This design was run with a modified .lib file in place of the original IHP SG13G2 PDK's. Gate delays, capacitances and power were changed (see the excerpt below), so these are not the results of the original IHP SG13G2. The PDK's .lef, .gds and wire RC files are unchanged.

--- config.mk ---
export PLATFORM = ihp-sg13g2
export DESIGN_NAME = lsu_stage
export DESIGN_NICKNAME = d
export VERILOG_FILES = /design/src/rtl/lsu_stage.sv
export SDC_FILE = /design/constraint.sdc
export NUM_CORES = 1
export LEC_CHECK = 0
export BUFFER_PORTS_ARGS = -buffer_cell sg13g2_buf_2
export CAP_MARGIN = 15
export CORE_ASPECT_RATIO = 1.1
export CORE_UTILIZATION = 46
export DETAILED_ROUTE_END_ITERATION = 10
export LIB_FILES = /design/modified/sg13g2_stdcell_typ_1p20V_25C.lib
export PLACE_DENSITY = 0.87
export SLEW_MARGIN = 20
export SYNTH_ARGS = -nofsm -noshare
export SYNTH_HDL_FRONTEND = slang
export SYNTH_SLANG_ARGS = --single-unit
--- constraint.sdc ---
create_clock -name clk -period 1.7 [get_ports clk]
set_clock_uncertainty 0.15 [all_clocks]
set_input_delay 0.17 -clock clk [delete_from_list [all_inputs] [get_ports clk]]
set_output_delay 0.17 -clock clk [all_outputs]
set_load 0.02 [all_outputs]
--- src/rtl/lsu_stage.sv ---
// RV32 load/store stage: one memory transaction per start over a req/ready handshake,
// with store lane alignment, byte-enable generation and load sign/zero extension.
module lsu_stage #(
    parameter int DATA_WIDTH = 32
) (
    input  logic                  clk,
    input  logic                  rst,
    input  logic                  en,
    input  logic                  start,
    input  logic                  is_store,
    input  logic [2:0]            funct3,
    input  logic [DATA_WIDTH-1:0] addr,
    input  logic [DATA_WIDTH-1:0] wdata,
    output logic                  busy,
    output logic                  done,
    output logic                  fault,
    output logic [DATA_WIDTH-1:0] rdata,
    output logic                  mem_req,
    output logic                  mem_we,
    output logic [DATA_WIDTH-1:0] mem_addr,
    output logic [3:0]            mem_be,
    output logic [DATA_WIDTH-1:0] mem_wdata,
    input  logic                  mem_ready,
    input  logic [DATA_WIDTH-1:0] mem_rdata
);

    typedef enum logic [1:0] {IDLE, REQ, RESP, ERR} state_t;

    state_t                state, state_nxt;
    logic                  store_q;
    logic [2:0]            f3_q;
    logic [1:0]            off_q;
    logic                  accept, illegal, misaligned;
    logic [3:0]            be_c;
    logic [DATA_WIDTH-1:0] wdata_c;
    logic [7:0]            byte_sel;
    logic [15:0]           half_sel;
    logic [DATA_WIDTH-1:0] load_fmt;

    assign accept = (state == IDLE) && en && start;

    // funct3[1:0] encodes access size (00 B, 01 H, 10 W); funct3[2] selects unsigned loads.
    assign illegal    = (funct3 == 3'b011) || (funct3[2:1] == 2'b11) || (is_store && funct3[2]);
    assign misaligned = ((funct3[1:0] == 2'b01) && addr[0]) ||
                        ((funct3[1:0] == 2'b10) && (addr[1:0] != 2'b00));

    always_comb begin
        // NOTE: every combinational output gets a default first so no latch is inferred.
        be_c    = 4'b1111;
        wdata_c = wdata;
        case (funct3[1:0])
            2'b00: begin
                be_c    = 4'b0001 << addr[1:0];
                wdata_c = {4{wdata[7:0]}};
            end
            2'b01: begin
                be_c    = addr[1] ? 4'b1100 : 4'b0011;
                wdata_c = {2{wdata[15:0]}};
            end
            default: ;
        endcase
    end

    assign byte_sel = mem_rdata[{off_q, 3'b000} +: 8];
    assign half_sel = off_q[1] ? mem_rdata[31:16] : mem_rdata[15:0];

    always_comb begin
        load_fmt = mem_rdata;
        case (f3_q[1:0])
            2'b00:   load_fmt = {{(DATA_WIDTH-8){~f3_q[2] & byte_sel[7]}}, byte_sel};
            2'b01:   load_fmt = {{(DATA_WIDTH-16){~f3_q[2] & half_sel[15]}}, half_sel};
            default: ;
        endcase
    end

    always_comb begin
        state_nxt = state;
        case (state)
            IDLE:    if (accept) state_nxt = (illegal || misaligned) ? ERR : REQ;
            REQ:     if (mem_ready) state_nxt = RESP;
            RESP:    state_nxt = IDLE;
            ERR:     state_nxt = IDLE;
            default: state_nxt = IDLE;
        endcase
    end

    // NOTE: sequential state uses non-blocking assignments so all registers update together.
    always_ff @(posedge clk or posedge rst) begin
        if (rst) begin
            state     <= IDLE;
            store_q   <= 1'b0;
            f3_q      <= 3'b000;
            off_q     <= 2'b00;
            mem_addr  <= '0;
            mem_be    <= 4'b0000;
            mem_wdata <= '0;
            rdata     <= '0;
        end else begin
            state <= state_nxt;
            if (accept) begin
                store_q   <= is_store;
                f3_q      <= funct3;
                off_q     <= addr[1:0];
                mem_addr  <= {addr[DATA_WIDTH-1:2], 2'b00};
                mem_be    <= be_c;
                mem_wdata <= wdata_c;
            end
            if ((state == REQ) && mem_ready && !store_q) rdata <= load_fmt;
        end
    end

    // Decoded straight from state so an asynchronous reset drops the request at once.
    assign mem_req = (state == REQ);
    assign mem_we  = mem_req && store_q;
    assign busy    = (state != IDLE);
    assign done    = (state == RESP) || (state == ERR);
    assign fault   = (state == ERR);

endmodule

--- ihp-sg13g2_excerpts/config.mk ---
# From ihp-sg13g2/config.mk (excerpt)
# The design's config.mk overrides what is set with ?=.
export DONT_USE_CELLS += \
sg13g2_lgcp_1 \
sg13g2_sighold \
sg13g2_slgcp_1 \
sg13g2_dfrbp_2
export MIN_ROUTING_LAYER    ?= Metal2
export MAX_ROUTING_LAYER    ?= Metal5
--- ihp-sg13g2_excerpts/tech.lef ---
# From ihp-sg13g2/lef/sg13g2_tech.lef (excerpt)
LAYER Metal1
  TYPE ROUTING ;
  DIRECTION HORIZONTAL ;
  PITCH 0.42 ;
  WIDTH 0.16 ;
END Metal1
LAYER Metal2
  TYPE ROUTING ;
  DIRECTION VERTICAL ;
  PITCH 0.48 ;
  WIDTH 0.20 ;
END Metal2
LAYER Metal3
  TYPE ROUTING ;
  DIRECTION HORIZONTAL ;
  PITCH 0.42 ;
  WIDTH 0.20 ;
END Metal3
LAYER Metal4
  TYPE ROUTING ;
  DIRECTION VERTICAL ;
  PITCH 0.48 ;
  WIDTH 0.20 ;
END Metal4
LAYER Metal5
  TYPE ROUTING ;
  DIRECTION HORIZONTAL ;
  PITCH 0.42 ;
  WIDTH 0.20 ;
END Metal5
# From ihp-sg13g2/lef/sg13g2_stdcell.lef (excerpt)
SITE CoreSite
  CLASS CORE ;
  SIZE 0.48 BY 3.78 ;
END CoreSite
--- ihp-sg13g2_excerpts/setRC.tcl ---
# From ihp-sg13g2/setRC.tcl (excerpt)
# Resistance in kohm and capacitance in pF, per um of wire. Final timing uses extracted values instead.
set_layer_rc -layer Metal2 -resistance 2.53519E-03 -capacitance 1.69121E-04
set_layer_rc -layer Metal3 -resistance 1.54329E-03 -capacitance 1.82832E-04
set_layer_rc -layer Metal4 -resistance 6.31424E-04 -capacitance 1.66454E-04
set_layer_rc -layer Metal5 -resistance 6.84051E-04 -capacitance 8.57431E-05
set_wire_rc -signal -resistance 2.07259E-03 -capacitance 1.73072E-04
set_wire_rc -clock -resistance 2.48603E-03 -capacitance 1.44812E-04
--- ihp-sg13g2_excerpts/modified/cells.lib ---
/* modified .lib (not the original values) */
/* Excerpt of the modified library that the flow read. Cells: for some kinds of gate, the type with
   the most instances after synthesis (run 1). Some cells of the worst setup path after layout (run
   1) are included. Delay tables are given for some arcs of that path, cut to the rows and columns
   near its slews and loads. Where several tables fit an arc's edges, the slowest sets its delay;
   tables that set no delay on this path are left out. Further tables are examples, with their first
   few index points only. Everything else is left out. */
/* /design/modified/sg13g2_stdcell_typ_1p20V_25C.lib (modified) */
library (sg13g2_stdcell_typ_1p20V_25C) {
  delay_model : table_lookup;
  capacitive_load_unit (1,pf);
  leakage_power_unit : "1pW";
  time_unit : "1ns";
  voltage_unit : "1V";
  input_threshold_pct_fall : 50;
  input_threshold_pct_rise : 50;
  nom_voltage : 1.2;
  output_threshold_pct_fall : 50;
  output_threshold_pct_rise : 50;
  slew_lower_threshold_pct_fall : 20;
  slew_lower_threshold_pct_rise : 20;
  slew_upper_threshold_pct_fall : 80;
  slew_upper_threshold_pct_rise : 80;
  power_lut_template (POWER_7x7ds1) {
    variable_1 : input_transition_time;
    variable_2 : total_output_net_capacitance;
  }
  lu_table_template (TIMING_DELAY_7x7ds1) {
    variable_1 : input_net_transition;
    variable_2 : total_output_net_capacitance;
  }
  power_lut_template (passive_POWER_7x1ds1) {
    variable_1 : input_transition_time;
  }
  cell (sg13g2_a21oi_1) {
    area : 9.072;
    cell_leakage_power : 97.3055;
    pin (Y) {
      direction : "output";
      function : "!((A1*A2)+B1)";
      internal_power () {
        related_pin : "B1";
        rise_power (POWER_7x7ds1) {
          index_1 ("0.0186, 0.0966");
          index_2 ("0.001, 0.0234");
          values ( \
            "0.00231502, 0.00277691", \
            "0.00225366, 0.00252001" \
          );
        }
      }
    }
    pin (A1) {
      direction : "input";
      capacitance : 0.00286322;
      rise_capacitance : 0.00283662;
      fall_capacitance : 0.00288982;
    }
    pin (A2) {
      direction : "input";
      capacitance : 0.00289702;
      rise_capacitance : 0.00294103;
      fall_capacitance : 0.002853;
    }
    pin (B1) {
      direction : "input";
      capacitance : 0.00273438;
      rise_capacitance : 0.00280136;
      fall_capacitance : 0.0026674;
    }
  }
  cell (sg13g2_a21oi_2) {
    area : 14.5152;
    pin (Y) {
      direction : "output";
      function : "!((A1*A2)+B1)";
      timing () {
        related_pin : "B1";
        timing_sense : negative_unate;
        timing_type : combinational;
        when : "(A1 * !A2)";
        cell_rise (TIMING_DELAY_7x7ds1) {
          index_1 ("0.0186, 0.0966");
          index_2 ("0.001, 0.0468");
          values ( \
            "0.0381892, 0.168338", \
            "0.0627516, 0.201812" \
          );
        }
      }
    }
    pin (A1) {
      direction : "input";
      capacitance : 0.00552239;
      rise_capacitance : 0.0054702;
      fall_capacitance : 0.00557456;
    }
    pin (A2) {
      direction : "input";
      capacitance : 0.00577627;
      rise_capacitance : 0.00586279;
      fall_capacitance : 0.00568974;
    }
    pin (B1) {
      direction : "input";
      capacitance : 0.0053581;
      rise_capacitance : 0.00549257;
      fall_capacitance : 0.00522363;
    }
  }
  cell (sg13g2_a221oi_1) {
    area : 14.5152;
    pin (Y) {
      direction : "output";
      function : "!((A1*A2)+(B1*B2)+C1)";
      timing () {
        related_pin : "B1";
        timing_sense : negative_unate;
        timing_type : combinational;
        when : "(A1 * !A2 * B2 * !C1)";
        cell_fall (TIMING_DELAY_7x7ds1) {
          index_1 ("0.0966, 0.174");
          index_2 ("0.001, 0.0234");
          values ( \
            "0.0733734, 0.173724", \
            "0.0924444, 0.209209" \
          );
        }
      }
    }
    pin (A1) {
      direction : "input";
      capacitance : 0.00281822;
      rise_capacitance : 0.00279419;
      fall_capacitance : 0.00284226;
    }
    pin (A2) {
      direction : "input";
      capacitance : 0.00285235;
      rise_capacitance : 0.00289822;
      fall_capacitance : 0.00280648;
    }
    pin (B1) {
      direction : "input";
      capacitance : 0.0027783;
      rise_capacitance : 0.0027704;
      fall_capacitance : 0.00278621;
    }
    pin (B2) {
      direction : "input";
      capacitance : 0.00286956;
      rise_capacitance : 0.00293099;
      fall_capacitance : 0.00280814;
    }
    pin (C1) {
      direction : "input";
      capacitance : 0.0027131;
      rise_capacitance : 0.0027867;
      fall_capacitance : 0.00263951;
    }
  }
  cell (sg13g2_and2_1) {
    area : 9.072;
    cell_leakage_power : 107.336;
    pin (X) {
      direction : "output";
      function : "(A*B)";
      timing () {
        related_pin : "A";
        timing_sense : positive_unate;
        timing_type : combinational;
        cell_rise (TIMING_DELAY_7x7ds1) {
          index_1 ("0.0186, 0.0966");
          index_2 ("0.001, 0.0234");
          values ( \
            "0.0358006, 0.0729443", \
            "0.0531831, 0.0908523" \
          );
        }
      }
    }
    pin (A) {
      direction : "input";
      capacitance : 0.00279682;
      rise_capacitance : 0.00279881;
      fall_capacitance : 0.00279481;
    }
    pin (B) {
      direction : "input";
      capacitance : 0.00278973;
      rise_capacitance : 0.00284845;
      fall_capacitance : 0.00273101;
    }
  }
  cell (sg13g2_buf_1) {
    area : 7.2576;
    cell_leakage_power : 68.3965;
    pin (X) {
      direction : "output";
      function : "A";
    }
    pin (A) {
      direction : "input";
      capacitance : 0.00289714;
      rise_capacitance : 0.00293469;
      fall_capacitance : 0.00285958;
    }
  }
  cell (sg13g2_buf_2) {
    area : 9.072;
    pin (X) {
      direction : "output";
      function : "A";
      timing () {
        related_pin : "A";
        timing_sense : positive_unate;
        timing_type : combinational;
        cell_fall (TIMING_DELAY_7x7ds1) {
          index_1 ("0.0186, 0.0966");
          index_2 ("0.001, 0.0468, 0.078");
          values ( \
            "0.0628791, 0.126245, 0.162437", \
            "0.100249, 0.164953, 0.201233" \
          );
        }
      }
    }
    pin (A) {
      direction : "input";
      capacitance : 0.00335265;
      rise_capacitance : 0.00340864;
      fall_capacitance : 0.00329667;
    }
  }
  cell (sg13g2_dfrbpq_1) {
    area : 48.9888;
    cell_leakage_power : 285.889;
    pin (Q) {
      direction : "output";
      function : "IQ";
      timing () {
        related_pin : "CLK";
        timing_sense : non_unate;
        timing_type : rising_edge;
        cell_rise (TIMING_DELAY_7x7ds1) {
          index_1 ("0.0186, 0.0966, 0.174");
          index_2 ("0.0234, 0.039");
          values ( \
            "0.155089, 0.18541", \
            "0.181791, 0.212194", \
            "0.199675, 0.23007" \
          );
        }
      }
    }
    pin (CLK) {
      direction : "input";
      capacitance : 0.00335131;
      rise_capacitance : 0.00359291;
      fall_capacitance : 0.00306944;
      internal_power () {
        rise_power (passive_POWER_7x1ds1) {
          index_1 ("0.0186, 0.0966");
          values ( \
            "0.0174539, 0.0168436" \
          );
        }
      }
    }
    pin (D) {
      direction : "input";
      capacitance : 0.00171774;
      rise_capacitance : 0.00170553;
      fall_capacitance : 0.00172996;
    }
    pin (RESET_B) {
      direction : "input";
      capacitance : 0.00615486;
      rise_capacitance : 0.00616687;
      fall_capacitance : 0.00614484;
    }
    ff (IQ,IQN) {
      clear : "RESET_B'";
      clocked_on : "CLK";
      next_state : "D";
    }
  }
  cell (sg13g2_dlygate4sd3_1) {
    area : 16.3296;
    pin (X) {
      direction : "output";
      function : "A";
      timing () {
        related_pin : "A";
        timing_sense : positive_unate;
        timing_type : combinational;
        cell_fall (TIMING_DELAY_7x7ds1) {
          index_1 ("0.0186, 0.0966");
          index_2 ("0.001, 0.0234");
          values ( \
            "0.369698, 0.450164", \
            "0.414137, 0.494578" \
          );
        }
      }
    }
    pin (A) {
      direction : "input";
      capacitance : 0.00192224;
      rise_capacitance : 0.00189844;
      fall_capacitance : 0.00194605;
    }
  }
  cell (sg13g2_inv_1) {
    area : 5.4432;
    cell_leakage_power : 30.2415;
    pin (Y) {
      direction : "output";
      function : "!(A)";
      timing () {
        related_pin : "A";
        timing_sense : negative_unate;
        timing_type : combinational;
        cell_rise (TIMING_DELAY_7x7ds1) {
          index_1 ("0.0186, 0.0966, 0.174");
          index_2 ("0.001, 0.0234");
          values ( \
            "0.0121332, 0.0500892", \
            "0.0235017, 0.0751536", \
            "0.029181, 0.0950077" \
          );
        }
      }
    }
    pin (A) {
      direction : "input";
      capacitance : 0.00272408;
      rise_capacitance : 0.00277324;
      fall_capacitance : 0.00267492;
    }
  }
  cell (sg13g2_mux2_1) {
    area : 18.144;
    cell_leakage_power : 123.169;
    pin (X) {
      direction : "output";
      function : "(!S*A0)+(S*A1)";
      timing () {
        related_pin : "A0";
        timing_sense : positive_unate;
        timing_type : combinational;
        cell_rise (TIMING_DELAY_7x7ds1) {
          index_1 ("0.0186, 0.0966, 0.174");
          index_2 ("0.001, 0.0234");
          values ( \
            "0.0412141, 0.0780547", \
            "0.0597405, 0.0967547", \
            "0.0723476, 0.109828" \
          );
        }
      }
      internal_power () {
        related_pin : "S";
        rise_power (POWER_7x7ds1) {
          index_1 ("0.0186, 0.0966");
          index_2 ("0.001, 0.0234");
          values ( \
            "0.0122536, 0.0127674", \
            "0.0121303, 0.0126181" \
          );
        }
      }
    }
    pin (A0) {
      direction : "input";
      capacitance : 0.00272494;
      rise_capacitance : 0.00276655;
      fall_capacitance : 0.00268332;
    }
    pin (A1) {
      direction : "input";
      capacitance : 0.00282692;
      rise_capacitance : 0.00286836;
      fall_capacitance : 0.00278547;
    }
    pin (S) {
      direction : "input";
      capacitance : 0.0049493;
      rise_capacitance : 0.00499466;
      fall_capacitance : 0.00490395;
    }
  }
  cell (sg13g2_nand2_1) {
    area : 7.2576;
    cell_leakage_power : 61.7467;
    pin (Y) {
      direction : "output";
      function : "!(A*B)";
      timing () {
        related_pin : "A";
        timing_sense : negative_unate;
        timing_type : combinational;
        cell_rise (TIMING_DELAY_7x7ds1) {
          index_1 ("0.0186, 0.0966, 0.174");
          index_2 ("0.001, 0.0234, 0.039");
          values ( \
            "0.0161298, 0.0616708, 0.0923682", \
            "0.031031, 0.0919542, 0.123747", \
            "0.0384673, 0.115949, 0.151538" \
          );
        }
      }
    }
    pin (A) {
      direction : "input";
      capacitance : 0.00274163;
      rise_capacitance : 0.00278126;
      fall_capacitance : 0.00270201;
    }
    pin (B) {
      direction : "input";
      capacitance : 0.00282921;
      rise_capacitance : 0.00294123;
      fall_capacitance : 0.00271719;
    }
  }
  cell (sg13g2_nor2_1) {
    area : 7.2576;
    cell_leakage_power : 44.7787;
    pin (Y) {
      direction : "output";
      function : "!(A+B)";
    }
    pin (A) {
      direction : "input";
      capacitance : 0.00413532;
      rise_capacitance : 0.00409656;
      fall_capacitance : 0.00417408;
    }
    pin (B) {
      direction : "input";
      capacitance : 0.00396992;
      rise_capacitance : 0.00407017;
      fall_capacitance : 0.00386966;
    }
  }
  cell (sg13g2_nor2b_1) {
    area : 9.072;
    pin (Y) {
      direction : "output";
      function : "!(A+!B_N)";
      timing () {
        related_pin : "A";
        timing_sense : negative_unate;
        timing_type : combinational;
        cell_fall (TIMING_DELAY_7x7ds1) {
          index_1 ("0.0186, 0.0966, 0.174");
          index_2 ("0.001, 0.0234, 0.039");
          values ( \
            "0.0177106, 0.0597071, 0.0876509", \
            "0.0348942, 0.0970283, 0.127399", \
            "0.0441299, 0.124862, 0.16052" \
          );
        }
      }
    }
    pin (A) {
      direction : "input";
      capacitance : 0.00397593;
      rise_capacitance : 0.00407644;
      fall_capacitance : 0.00387543;
    }
    pin (B_N) {
      direction : "input";
      capacitance : 0.00308166;
      rise_capacitance : 0.00312274;
      fall_capacitance : 0.00304061;
    }
  }
  cell (sg13g2_o21ai_1) {
    area : 9.072;
    cell_leakage_power : 60.7872;
    pin (Y) {
      direction : "output";
      function : "!((A1+A2)*B1)";
      timing () {
        related_pin : "A2";
        timing_sense : negative_unate;
        timing_type : combinational;
        cell_rise (TIMING_DELAY_7x7ds1) {
          index_1 ("0.0186, 0.0966");
          index_2 ("0.001, 0.0234, 0.039");
          values ( \
            "0.0497112, 0.183909, 0.275176", \
            "0.0747128, 0.214193, 0.305759" \
          );
        }
      }
    }
    pin (A1) {
      direction : "input";
      capacitance : 0.00387728;
      rise_capacitance : 0.00398381;
      fall_capacitance : 0.00377076;
    }
    pin (A2) {
      direction : "input";
      capacitance : 0.00384169;
      rise_capacitance : 0.00405667;
      fall_capacitance : 0.00362671;
    }
    pin (B1) {
      direction : "input";
      capacitance : 0.00369107;
      rise_capacitance : 0.00379456;
      fall_capacitance : 0.00358759;
    }
  }
  cell (sg13g2_or2_1) {
    area : 9.072;
    cell_leakage_power : 54.0006;
    pin (X) {
      direction : "output";
      function : "(A+B)";
      timing () {
        related_pin : "A";
        timing_sense : positive_unate;
        timing_type : combinational;
        cell_rise (TIMING_DELAY_7x7ds1) {
          index_1 ("0.0186, 0.0966");
          index_2 ("0.001, 0.0234");
          values ( \
            "0.0428387, 0.0929792", \
            "0.0710831, 0.121621" \
          );
        }
      }
    }
    pin (A) {
      direction : "input";
      capacitance : 0.00234531;
      rise_capacitance : 0.00233634;
      fall_capacitance : 0.00235428;
    }
    pin (B) {
      direction : "input";
      capacitance : 0.00218226;
      rise_capacitance : 0.00223151;
      fall_capacitance : 0.00213301;
    }
  }
  cell (sg13g2_tielo) {
    area : 7.2576;
    cell_leakage_power : 35.2873;
    pin (L_LO) {
      direction : "output";
      function : "0";
    }
  }
}
Results with the modified .lib:
=== Word-level counts from Yosys, hierarchy flattened ===
Cells that the tools add are included.

* Equal/unequal tests: 10
* Mux-type cells: 9
* Bitwise operators: 3
* Shift operators: 2
* Reductions and logical operators: 21

{| class="wikitable"
|+ Operators with widths
! kind !! count
|-
| $pmux 32 s2 || 2
|-
| $shiftx 32x6->8 || 1
|-
| $mux 16 || 1
|-
| $eq 2x2->1 const B || 4
|-
| $logic_and 1x1->1 || 8
|-
| $pmux 4 s2 || 1
|-
| $eq 2x1->1 const B || 3
|-
| $logic_not 2->1 || 3
|-
| $mux 2 || 3
|-
| $pmux 2 s3 || 1
|-
| $logic_or 1x1->1 || 5
|-
| $mux 4 || 1
|-
| $reduce_bool 2->1 || 2
|-
| $shl 1x2->4 const A || 1
|-
| $eq 3x2->1 const B || 1
|-
| $and 1x1->1 || 2
|-
| $ne 2x1->1 const B || 1
|-
| $ne 2x2->1 const B || 1
|-
| $reduce_and 2->1 || 1
|-
| $reduce_or 2->1 || 1
|-
| $logic_not 1->1 || 1
|-
| $not 1->1 || 1
|}

* Register bits after elaboration: 106
* Output and inout port bits: 105
* Logic and storage cells: 53
* Bits of input ports: 105

=== Depth between registers and ports, before layout ===
Gate-level depths: netlist (run 1).

* Word-level depth: 7
* Depth in mapped cells: 7
* Gate-level depth less buffers: 4

=== Least setup slack after synthesis (run 1) ===
Ideal clock, no wire load.

* Path kind: register to register
* Start: register off_q[1]
* End: register rdata[17]
* Stages on the path, launching flop included: 8
* Arrival time: 0.807 ns
* Required time: 1.458 ns
* Library setup time: 0.092 ns
* Clock period less this slack: 1.049 ns
* Setup slack: 0.651 ns
* Buffers on the path: 3
* Cells stage by stage: dfrbpq_1 -> buf_8 -> mux2_1 -> mux2_1 -> a221oi_1 -> buf_2 -> buf_8 -> a221oi_1

* Word-level cells in the longest chain between the ends: 3
* Elaborated cells between the ends (all ways): 5
* Classes of those cells: shift: 1; mux: 2; bitwise: 2

{| class="wikitable"
|+ RTL lines
! element !! RTL line !! RTL
|-
| from (decl) || 32 || <nowiki>logic [1:0] off_q;</nowiki>
|-
| from (signal assigned) || 103 || <nowiki>off_q <= addr[1:0];</nowiki>
|-
| $shiftx 32x6->8 or $mux 16 (tied branches) || 64, 65 ||
|-
| $and 1x1->1 (on tied branches) || 70, 71 ||
|-
| $pmux 32 s2 * || 69 || <nowiki>case (f3_q[1:0])</nowiki>
|-
| to (signal assigned) || 108 || <nowiki>if ((state == REQ) && mem_ready && !store_q) rdata <= load_fmt;</nowiki>
|-
| to (decl) || 17 || <nowiki>output logic [DATA_WIDTH-1:0] rdata,</nowiki>
|}

Every way passes the cells marked *; elsewhere a longest branch is shown, timed or not.
A chain may end at the register's enable or synchronous reset.

=== Worst setup path after layout (run 1) ===
* Start: register f3_q[1]
* End: register rdata[4]

* Word-level cells in the longest chain between the ends: 2
* Elaborated cells between the ends (all ways): 3
* Classes of those cells: eq/ne: 1; mux: 1; reduce/logical: 1

{| class="wikitable"
|+ RTL lines
! element !! RTL line !! RTL
|-
| from (decl) || 31 || <nowiki>logic [2:0] f3_q;</nowiki>
|-
| from (signal assigned) || 102 || <nowiki>f3_q <= funct3;</nowiki>
|-
| $eq 2x1->1 or $logic_not 2->1 (tied branches) || 69 ||
|-
| $pmux 32 s2 * || 69 ||
|}

Marked as above.

=== Cells and area after synthesis (run 1), for the excerpt's cell types ===
{| class="wikitable"
|+ Cells by type
! library cell !! count !! total area (um^2)
|-
| dfrbpq_1 || 106 || 5192.8
|-
| mux2_1 || 61 || 1106.8
|-
| a21oi_1 || 50 || 453.6
|-
| nor2_1 || 39 || 283.0
|-
| nor2b_1 || 36 || 326.6
|-
| nand2_1 || 33 || 239.5
|-
| a221oi_1 || 32 || 464.5
|-
| buf_1 || 20 || 145.2
|-
| and2_1 || 19 || 172.4
|-
| buf_2 || 19 || 172.4
|-
| o21ai_1 || 17 || 154.2
|-
| inv_1 || 13 || 70.8
|-
| or2_1 || 3 || 27.2
|-
| a21oi_2 || 1 || 14.5
|-
| tielo || 1 || 7.3
|-
| types not in the excerpt (9) || 40 || 489.5
|-
| all cells || 490 || 9320.2
|}

=== Slew, load and delay along the final worst setup path (run 1) ===
Extracted parasitics: loads include the wires, and delays are computed at the effective capacitance, not at the whole load.

* Path kind: register to register
* Launch clock arrival: 0.3371 ns

{| class="wikitable"
|+ Arc by arc
! library cell !! arc !! transitions !! input wire delay (ns) !! slew at the input (ns) !! load capacitance (pF) !! cell delay (ns) !! arrival at the output (ns)
|-
| dfrbpq_1 || CLK->Q || rise->rise || 0.0000 || 0.0327 || 0.0299 || 0.1725 || 0.5096
|-
| buf_2 || A->X || rise->rise || 0.0003 || 0.0888 || 0.0345 || 0.1457 || 0.6555
|-
| nor2b_1 || A->Y || rise->fall || 0.0004 || 0.0827 || 0.0155 || 0.0695 || 0.7254
|-
| buf_2 || A->X || fall->fall || 0.0002 || 0.0538 || 0.0319 || 0.1226 || 0.8482
|-
| a21oi_2 || B1->Y || fall->rise || 0.0003 || 0.0629 || 0.0338 || 0.1487 || 0.9972
|-
| a221oi_1 || B1->Y || rise->fall || 0.0003 || 0.1548 || 0.0029 || 0.0974 || 1.0949
|-
| dlygate4sd3_1 || A->X || fall->fall || 0.0000 || 0.0762 || 0.0059 || 0.4200 || 1.5149
|-
| o21ai_1 || A2->Y || fall->rise || 0.0001 || 0.0461 || 0.0122 || 0.1264 || 1.6414
|}

* Arrival time: 1.6416 ns
* Required time: 1.7950 ns
* Setup slack: 0.1534 ns

Results with the modified .lib:
==> impl_metrics.env, run 1 <==
export IMPL_cp_start_kind="flop"
export IMPL_worst_setup_path_type="flop to flop"
export IMPL_gr_total_overflow=0
export IMPL_grt_start_max_net_pins=17
export IMPL_clk_pin_slew_ns=0.04
export IMPL_whs_ns=0.0513
export IMPL_ant_nets=0
export IMPL_cp_max_fo=7
export IMPL_post_synth_cell_area_avg_um2=19.0
export IMPL_io_pins=210
export IMPL_die_height_um=184
export IMPL_drv_fanout=1
export IMPL_drt_drc_violations_left=0
export IMPL_setup_viol=0
export IMPL_ys_top_cells_by_area="dfrbpq_1, mux2_1, a221oi_1, a21oi_1, nor2b_1"
export IMPL_detailedRoute_firstPassIterationCount=5
export IMPL_number_of_global_route_vias_before_repair=5506
export IMPL_rows=39
export IMPL_netlist_area_leader_share=0.557
export IMPL_flow_area_growth_from_synthesis_pct=52.2
export IMPL_power_leakage_nw=311
export IMPL_portBuffers=207
export IMPL_synth_sequential_area_ratio=0.557
export IMPL_grt_total_usage=0.126
export IMPL_post_dp_hpwl_mm=19.4
export IMPL_measured_slew_at_the_worst_slew_check_pin_ns=0.282
export IMPL_ys_seq_elements=106
export IMPL_ff2ff_path_depth=7
export IMPL_clock_sink_count=106
export IMPL_cts_tree="built"
export IMPL_postPlaceCellArea_mm2=0.0113
export IMPL_cts_buffers=17
export IMPL_floorplan_die_area_mm2=0.0315
export IMPL_timing_critical_path_arrival_ns=1.64
export IMPL_hold_path_depth=3
export IMPL_place_congestion=0.619
export IMPL_route_detailed_wl_per_inst_um=34.1
export IMPL_insertion_delay_ns=0.34
export IMPL_power_per_cell_area_mw_per_mm2=1020
export IMPL_drv_slew=0
export IMPL_synthMostInstantiatedCell="dfrbpq_1"
export IMPL_grt_antenna_before_repair=0
export IMPL_ys_warnings_count=1
export IMPL_synth_cell_area_mm2=0.00932
export IMPL_leading_area_contributor_after_synthesis="dfrbpq_1"
export IMPL_finish_net_count=973
export IMPL_max_cap_violations=0
export IMPL_num_antenna_cells=0
export IMPL_rsz_0062_raised_after_global_routing="false"
export IMPL_max_freq_mhz=647
export IMPL_filler_cell_count=824
export IMPL_cts_post_setup_buffers_inserted=0
export IMPL_max_slew_margin=0.888
export IMPL_cts_htree_levels=4
export IMPL_timing_final_hold_violations=0
export IMPL_run_status="finished, violations left"
export IMPL_commonest_cells_in_the_netlist="dfrbpq_1, mux2_1, a21oi_1"
export IMPL_initial_utilization=0.467
export IMPL_num_tap_cells=0
export IMPL_worst_setup_path_end_kind="flop"
export IMPL_layout_cell_area_non_filler_mm2=0.0142
export IMPL_detail_route_vias_per_cell=6.31
export IMPL_core_region_area_mm2=0.0200
export IMPL_setup_tns_ns=0
export IMPL_grt_pass1_wl_mm=43.1
export IMPL_worst_endpoint_required_ns=1.80
export IMPL_netlist_instances=490
export IMPL_hold_path_class="input port to flop"
export IMPL_failed_checks="max-fanout violations"
export IMPL_fin_crit_ns=1.55
export IMPL_final_min_period_over_clock_period=0.910
export IMPL_worst_ir_drop_vdd_mv=34.7
export IMPL_layout_drive_gt1_share=0.278
export IMPL_clockRootBuffer="buf_8"
export IMPL_synth_ff_type="dfrbpq_1"
export IMPL_dieWidth_um=171
export IMPL_drt_iter0_drc=376
export IMPL_ys_types=24
export IMPL_clk_buf_depth=2
export IMPL_final_wl_mm=29.7
export IMPL_vias=5502
[path summary, 6_finish.rpt]
check	end	from	slack [ns]
min in group asynchronous	state[0]	rst	0.30
worst max register to register	rdata[4]	f3_q[1]	0.15
worst min register to register	mem_addr[5]	mem_addr[5]	0.05
max in group asynchronous	rdata[6]	rst	0.58
worst max-delay path	rdata[4]	f3_q[1]	0.15
worst min-delay path	f3_q[0]	funct3[0]	0.05
[critical path, cell delays in order, from the launching register on]
cell           delay, ns
dfrbpq_1            0.17
buf_2               0.15
nor2b_1             0.07
buf_2               0.12
a21oi_2             0.15
a221oi_1            0.10
dlygate4sd3_1       0.42
o21ai_1             0.13
[layout by cell type (no fill, tap or decap), drive strengths merged]
cell / n
tielo: 2
or2: 3
dlygate4sd3: 126
a21oi: 51
mux2: 61
nor2: 41
and3: 8
a21o: 9
buf: 297
a22oi: 11
o21ai: 17
nor2b: 36
inv: 13
nand3b: 2
and2: 19
nand3: 1
nand2b: 4
a221oi: 32
nand2: 33
dfrbpq: 106
[kinds of logic after synthesis]
family          after synthesis  synth area share
flops                       106             0.557
compound gates              120             0.142
buf+inv                      55            0.0483
simple gates                147             0.133
mux                          61             0.119
other cells                   1          0.000779
[repair_timing]
item | in CTS | in global routing
hold endpoints to repair | 109 | 0
hold buffers | 126 | 0
resized for setup | 0 | 2
setup endpoints to repair | 0 | 5
[cell type report]
type                            instances  area, um^2  area share
Sequential cell                       106        5190       0.366
Timing Repair Buffer                  400        4440       0.313
Multi-Input combinational cell        328        3670       0.259
Clock buffer                           23         804      0.0566
Inverter                               13        72.6     0.00511
Tie cell                                2        14.5     0.00102
[report_power, final]
| group | internal, mW | switching [mW] |
|---|---|---|
| Sequential | 7.23 | 0.437 |
| Combinational | 2.03 | 1.59 |
| Clock | 2.40 | 0.849 |
| Total | 11.7 | 2.88 |
[metrics by stage]
step                       util  cells  total power, mW  setup slack, ns
after floorplan               -    491             9.29            0.616
after global placement    0.568    723             10.6            0.502
after detailed placement  0.568    723             10.8            0.418
after CTS                 0.711    872             14.4            0.136
after global routing      0.711    872             14.9           0.0624
final                     0.711    872             14.5            0.153
[metal layers]
layer	global-route usage	wire length [um]
Metal2	0.335	15900
Metal3	0.165	11200
Metal4	0.0244	2680
Metal5	0	3
[registers in the layout, indices dropped and copies added, names as in the netlist]
signal / flops
store_q: 1
mem_be: 4
off_q: 2
state: 2
mem_wdata: 32
rdata: 32
mem_addr: 30
f3_q: 3
(Power assumes the default switching activity.)
==> run 2, diff against run 1 <==
==> constraint.sdc (replaced) <==
create_clock -name clk -period 1.7 [get_ports clk]
set_clock_uncertainty 0.15 [all_clocks]
set_input_delay 0 -clock clk [delete_from_list [all_inputs] [get_ports clk]]
set_output_delay 0 -clock clk [all_outputs]
set_load 0.02 [all_outputs]
Results with the modified .lib:
==> impl_metrics.env, run 2 (synthesis gave the netlist of run 1 again) <==
export IMPL_route_detailed_wl_per_inst_um=34.2
export IMPL_run_status="finished, violations left"
export IMPL_clk_buf_depth=2
export IMPL_cts_buffers=17
export IMPL_portBuffers=207
export IMPL_worst_setup_path_end_kind="flop"
export IMPL_floorplan_die_area_mm2=0.0315
export IMPL_num_antenna_cells=0
export IMPL_finish_net_count=1031
export IMPL_gr_total_overflow=0
export IMPL_power_share_sequential=0.509
export IMPL_drv_fanout=1
export IMPL_worst_ir_drop_vdd_mv=10.9
export IMPL_die_height_um=184
export IMPL_grt_pass1_wl_mm=42.9
export IMPL_post_layout_power_mw=15.1
export IMPL_reg_largest_list="mem_wdata x32, rdata x32, mem_addr x30"
export IMPL_measured_slew_at_the_worst_slew_check_pin_ns=0.298
export IMPL_final_min_period_over_clock_period=0.963
export IMPL_timing_critical_path_arrival_ns=1.74
export IMPL_worst_setup_path_type="flop to flop"
export IMPL_post_dp_hpwl_mm=19.1
export IMPL_grt_start_max_net_pins=17
export IMPL_clockRootBuffer="buf_8"
export IMPL_place_congestion=0.591
export IMPL_cts_htree_levels=4
export IMPL_cp_max_fo=8
export IMPL_hold_path_class="input port to flop"
export IMPL_detailedRoute_firstPassIterationCount=5
export IMPL_failed_checks="max-fanout violations"
export IMPL_internal_power_mw=12.1
export IMPL_ant_nets=0
export IMPL_cts_tree="built"
export IMPL_setup_viol=0
export IMPL_detail_route_vias_per_cell=6.28
export IMPL_number_of_global_route_vias_before_repair=5416
export IMPL_flow_area_growth_from_synthesis_pct=62.4
export IMPL_final_cell_mix="buf_2, dlygate4sd3_1, dfrbpq_1"
export IMPL_drt_iter0_drc=592
export IMPL_cts_post_setup_buffers_inserted=0
export IMPL_max_cap_violations=0
export IMPL_final_wl_mm=31.8
export IMPL_grt_total_usage=0.125
export IMPL_clk_pin_slew_ns=0.03
export IMPL_insertion_delay_ns=0.35
export IMPL_power_share_clock=0.215
export IMPL_dieWidth_um=171
export IMPL_timing_final_hold_violations=0
export IMPL_finish_utilization=0.759
export IMPL_power_leakage_nw=294
export IMPL_clock_sink_count=106
export IMPL_initial_utilization=0.467
export IMPL_layout_cells_most_common="buf_2"
export IMPL_worst_endpoint_required_ns=1.81
export IMPL_drt_drc_violations_left=0
export IMPL_cp_start_kind="flop"
export IMPL_rows=39
export IMPL_max_slew_margin=0.881
export IMPL_layout_drive_gt1_share=0.254
export IMPL_drv_slew=0
export IMPL_fin_crit_ns=1.64
export IMPL_share_of_total_power_consumed_by_net_switching=0.196
export IMPL_max_freq_mhz=611
export IMPL_vias=5841
export IMPL_combinationalPowerShare=0.276
export IMPL_num_tap_cells=0
export IMPL_switchingPower_mw=2.95
export IMPL_io_pins=210
export IMPL_core_region_area_mm2=0.0200
export IMPL_grt_antenna_before_repair=0
export IMPL_power_per_cell_area_mw_per_mm2=998
-- run 2: cell count changes in the layout (fill, tap and decap cells not counted), sizes merged --
cell,before,now
buf,297,296
dlygate4sd3,126,185
-- run 2: cell type report --
class,count,area (um^2)
fill,696,4820
inverter,13,70.8
sequential,106,5190
clock buffer,23,804
timing repair buffer,458,5380
tie,2,14.5
multi-input combinational,328,3670
-- run 2: final timing paths --
check	from	to	slack, ns	cells after the start
max reg2reg	off_q[1]	rdata[9]	0.06	7
min	addr[30]	mem_addr[30]	0.03	3
max	off_q[1]	rdata[9]	0.06	7
min reg2reg	mem_wdata[24]	mem_wdata[24]	0.05	1
max in group asynchronous	rst	rdata[11]	0.65	5
min in group asynchronous	rst	mem_wdata[15]	0.33	4
-- run 2: per-layer routing --
| metal | track usage | wire length [um] | vias to the layer above |
|---|---|---|---|
| Metal1 | - | - | 2676 |
| Metal2 | 0.347 | 17000 | 2746 |
| Metal3 | 0.161 | 11400 | 419 |
| Metal4 | 0.0149 | 3400 | 0 |
| Metal5 | 0 | 0 | - |
-- run 2: stage by stage --
step	setup slack (ns)	hold slack, ns	area, um^2	TNS (ns)	instances
3_3_place_gp	0.560	-0.0146	11300	0	722
3_5_place_dp	0.475	-0.0137	11300	0	722
2_1_floorplan	0.165	-0.0757	9330	0	491
4_1_cts	0.156	-0.272	14600	0	896
5_1_grt	-0.00925	0.0119	15100	-0.00925	930
6_report	0.0629	0.0260	15100	0	930
-- run 2: power groups by stage --
stage	Clock, mW	Sequential (mW)	Combinational, mW
after global placement	0	7.66	2.97
after detailed placement	0	7.69	3.05
after floorplan	0	8.07	1.24
after CTS	3.25	7.64	3.78
final	3.25	7.69	4.16
after global routing	3.37	7.76	4.36
-- run 2: worst max-delay path, stage by stage, from the launching register on --
cell	delay (ns)
dfrbpq_1	0.17
buf_1	0.21
buf_1	0.24
nor2b_1	0.07
a21o_1	0.10
a221oi_1	0.12
a22oi_1	0.08
dlygate4sd3_1	0.41
-- run 2: what timing repair did --
item,in CTS,in global routing
hold endpoints to repair,132,48
gates resized for setup,0,0
hold buffers,151,34
==> run 3, diff against run 2 <==
--- a/config.mk
+++ b/config.mk
@@ -8,10 +8,11 @@
 export BUFFER_PORTS_ARGS = -buffer_cell sg13g2_buf_2
 export CAP_MARGIN = 15
 export CORE_ASPECT_RATIO = 1.1
-export CORE_UTILIZATION = 46
+export CORE_UTILIZATION = 40
 export DETAILED_ROUTE_END_ITERATION = 10
 export LIB_FILES = /design/modified/sg13g2_stdcell_typ_1p20V_25C.lib
-export PLACE_DENSITY = 0.87
+export PLACE_DENSITY = 0.78
+export SETUP_SLACK_MARGIN = 0.15
 export SLEW_MARGIN = 20
 export SYNTH_ARGS = -nofsm -noshare
 export SYNTH_HDL_FRONTEND = slang
Results with the modified .lib:
==> impl_metrics.env, run 3 (synthesis gave the netlist of run 1 again) <==
export IMPL_max_cap_violations=0
export IMPL_post_layout_power_mw=14.8
export IMPL_rrSetupSlack_ns=0.19
export IMPL_power_share_sequential=0.517
export IMPL_grt_total_usage=0.106
export IMPL_setup_tns_ns=0
export IMPL_rsz_0062_raised_after_global_routing="false"
export IMPL_clockRootBuffer="buf_8"
export IMPL_grt_start_max_net_pins=17
export IMPL_ff2ff_path_depth=7
export IMPL_floorplan_die_area_mm2=0.0352
export IMPL_core_region_area_mm2=0.0225
export IMPL_setup_viol=0
export IMPL_detailedRoute_firstPassIterationCount=4
export IMPL_rr_endpoint="mem_wdata[19]"
export IMPL_grt_util_metal4=0.0123
export IMPL_cp_max_fo=8
export IMPL_grt_pass1_wl_mm=42.2
export IMPL_max_freq_mhz=662
export IMPL_power_per_cell_area_mw_per_mm2=1000
export IMPL_placed_cells=724
export IMPL_clk_buf_depth=2
export IMPL_final_wl_mm=29.3
export IMPL_rows=41
export IMPL_gr_total_overflow=0
export IMPL_timing_critical_path_from="state[0]"
export IMPL_pre_cts_slack_ns=0.392
export IMPL_timing_final_hold_violations=0
export IMPL_timing_critical_path_arrival_ns=1.62
export IMPL_io_pins=210
export IMPL_worst_r2r_start="state[0]"
export IMPL_finish_net_count=1012
export IMPL_route_detailed_wl_per_inst_um=32.1
export IMPL_worst_path_most_repeated_cell="nor2_1"
export IMPL_initial_utilization=0.415
export IMPL_failed_checks="max-fanout violations"
export IMPL_grt_antenna_before_repair=0
export IMPL_finish_utilization=0.658
export IMPL_gr_usage_metal2=0.280
export IMPL_critical_path_cell_chain="nor2_1, and3_1, buf_1, buf_2, nor2_1, a21oi_1, dlygate4sd3_1"
export IMPL_dieWidth_um=181
export IMPL_max_slew_margin=0.866
export IMPL_vias=5493
export IMPL_num_tap_cells=0
export IMPL_clock_sink_count=106
export IMPL_combinationalPowerShare=0.263
export IMPL_portBuffers=207
export IMPL_drv_fanout=1
export IMPL_die_height_um=195
export IMPL_power_share_clock=0.219
export IMPL_share_of_total_power_consumed_by_net_switching=0.195
export IMPL_place_congestion=0.625
export IMPL_cts_tree="built"
export IMPL_layout_cells_non_filler=911
export IMPL_critical_path_slowest_cell="dlygate4sd3_1"
export IMPL_cts_htree_levels=4
export IMPL_flow_area_growth_from_synthesis_pct=58.7
export IMPL_num_antenna_cells=0
export IMPL_power_leakage_nw=388
export IMPL_drv_slew=0
export IMPL_worst_setup_path_end_kind="flop"
export IMPL_run_status="finished, violations left"
export IMPL_layout_drive_gt1_share=0.265
export IMPL_worst_setup_path_type="flop to flop"
export IMPL_clk_pin_slew_ns=0.03
export IMPL_ant_nets=0
export IMPL_detail_route_vias_per_cell=6.03
export IMPL_layout_setup_ws_ns=0.189
export IMPL_grt_util_metal3=0.149
export IMPL_drt_iter0_drc=386
export IMPL_fin_crit_ns=1.51
export IMPL_cp_start_kind="flop"
export IMPL_final_cell_mix="buf_2, dlygate4sd3_1, dfrbpq_1"
export IMPL_reg_largest_list="mem_wdata x32, rdata x32, mem_addr x30"
export IMPL_hold_path_class="input port to flop"
export IMPL_crit_path_max_incr_delay_ns=0.40
export IMPL_post_dp_hpwl_mm=18.8
export IMPL_insertion_delay_ns=0.35
export IMPL_switchingPower_mw=2.89
export IMPL_internal_power_mw=11.9
export IMPL_crit_path_end="mem_wdata[19]"
export IMPL_number_of_global_route_vias_before_repair=5478
export IMPL_final_min_period_over_clock_period=0.889
export IMPL_worst_endpoint_required_ns=1.81
export IMPL_measured_slew_at_the_worst_slew_check_pin_ns=0.335
export IMPL_cts_buffers=17
export IMPL_drt_drc_violations_left=0
export IMPL_layout_cells_most_common="buf_2"
export IMPL_worst_ir_drop_vdd_mv=22.1
export IMPL_globalRoute_busiestLayer="Metal2"
-- run 3: final cells by class --
class / count / area, um^2
Tie cell: 2 / 14.5
Inverter: 13 / 70.8
Multi-Input combinational cell: 328 / 3670
Fill cell: 998 / 7670
Timing Repair Buffer: 439 / 5030
Sequential cell: 106 / 5190
Clock buffer: 23 / 804
-- run 3: metal layers --
metal	wire length (um)	part of all wire
Metal5	31	0.0011
Metal4	1960	0.067
Metal3	11600	0.40
Metal2	15700	0.53
-- run 3: metrics by stage --
step | instance area [um^2] | hold WS [ns]
5_1_grt | 14800 | 0.000195
4_1_cts | 14600 | -0.252
3_5_place_dp | 11300 | -0.0148
2_1_floorplan | 9330 | -0.0757
6_report | 14800 | 0.0171
3_3_place_gp | 11300 | -0.0142
-- run 3: how the worst min path moves through the flow --
stage	depth (start not counted)	slack, ns	start	end
2_1_floorplan	1	-0.08	funct3[2]	f3_q[2]
3_3_place_gp	2	-0.01	addr[22]	mem_addr[22]
3_5_place_dp	2	-0.01	addr[26]	mem_addr[26]
4_1_cts	3	-0.25	mem_rdata[5]	rdata[5]
5_1_grt	3	0.0002	addr[27]	mem_addr[27]
6_report	3	0.02	addr[24]	mem_addr[24]
-- run 3: power groups by stage --
| stage | Combinational, mW | Clock [mW] | Sequential, mW |
|---|---|---|---|
| finish | 3.90 | 3.25 | 7.67 |
| floorplan | 1.24 | 0 | 8.07 |
| global placement | 3.01 | 0 | 7.66 |
| global route | 4.10 | 3.37 | 7.73 |
| CTS | 3.76 | 3.28 | 7.64 |
| detailed placement | 3.06 | 0 | 7.68 |
-- run 3: worst max-delay path: cells and delay by family, from the launching register on --
family / cells / cell delay, ns
and+or+nand+nor: 3 / 0.29
AOI/OAI and AO/OA: 1 / 0.07
DFF: 1 / 0.16
buffers and inverters: 3 / 0.76
-- run 3: timing repair --
| action | 4_1_cts | 5_1_grt |
|---|---|---|
| setup endpoints to repair | 0 | 6 |
| setup buffers | 0 | 3 |
| resized for setup | 0 | 4 |
| hold buffers | 150 | 11 |
| endpoints found under the hold margin | 116 | 22 |
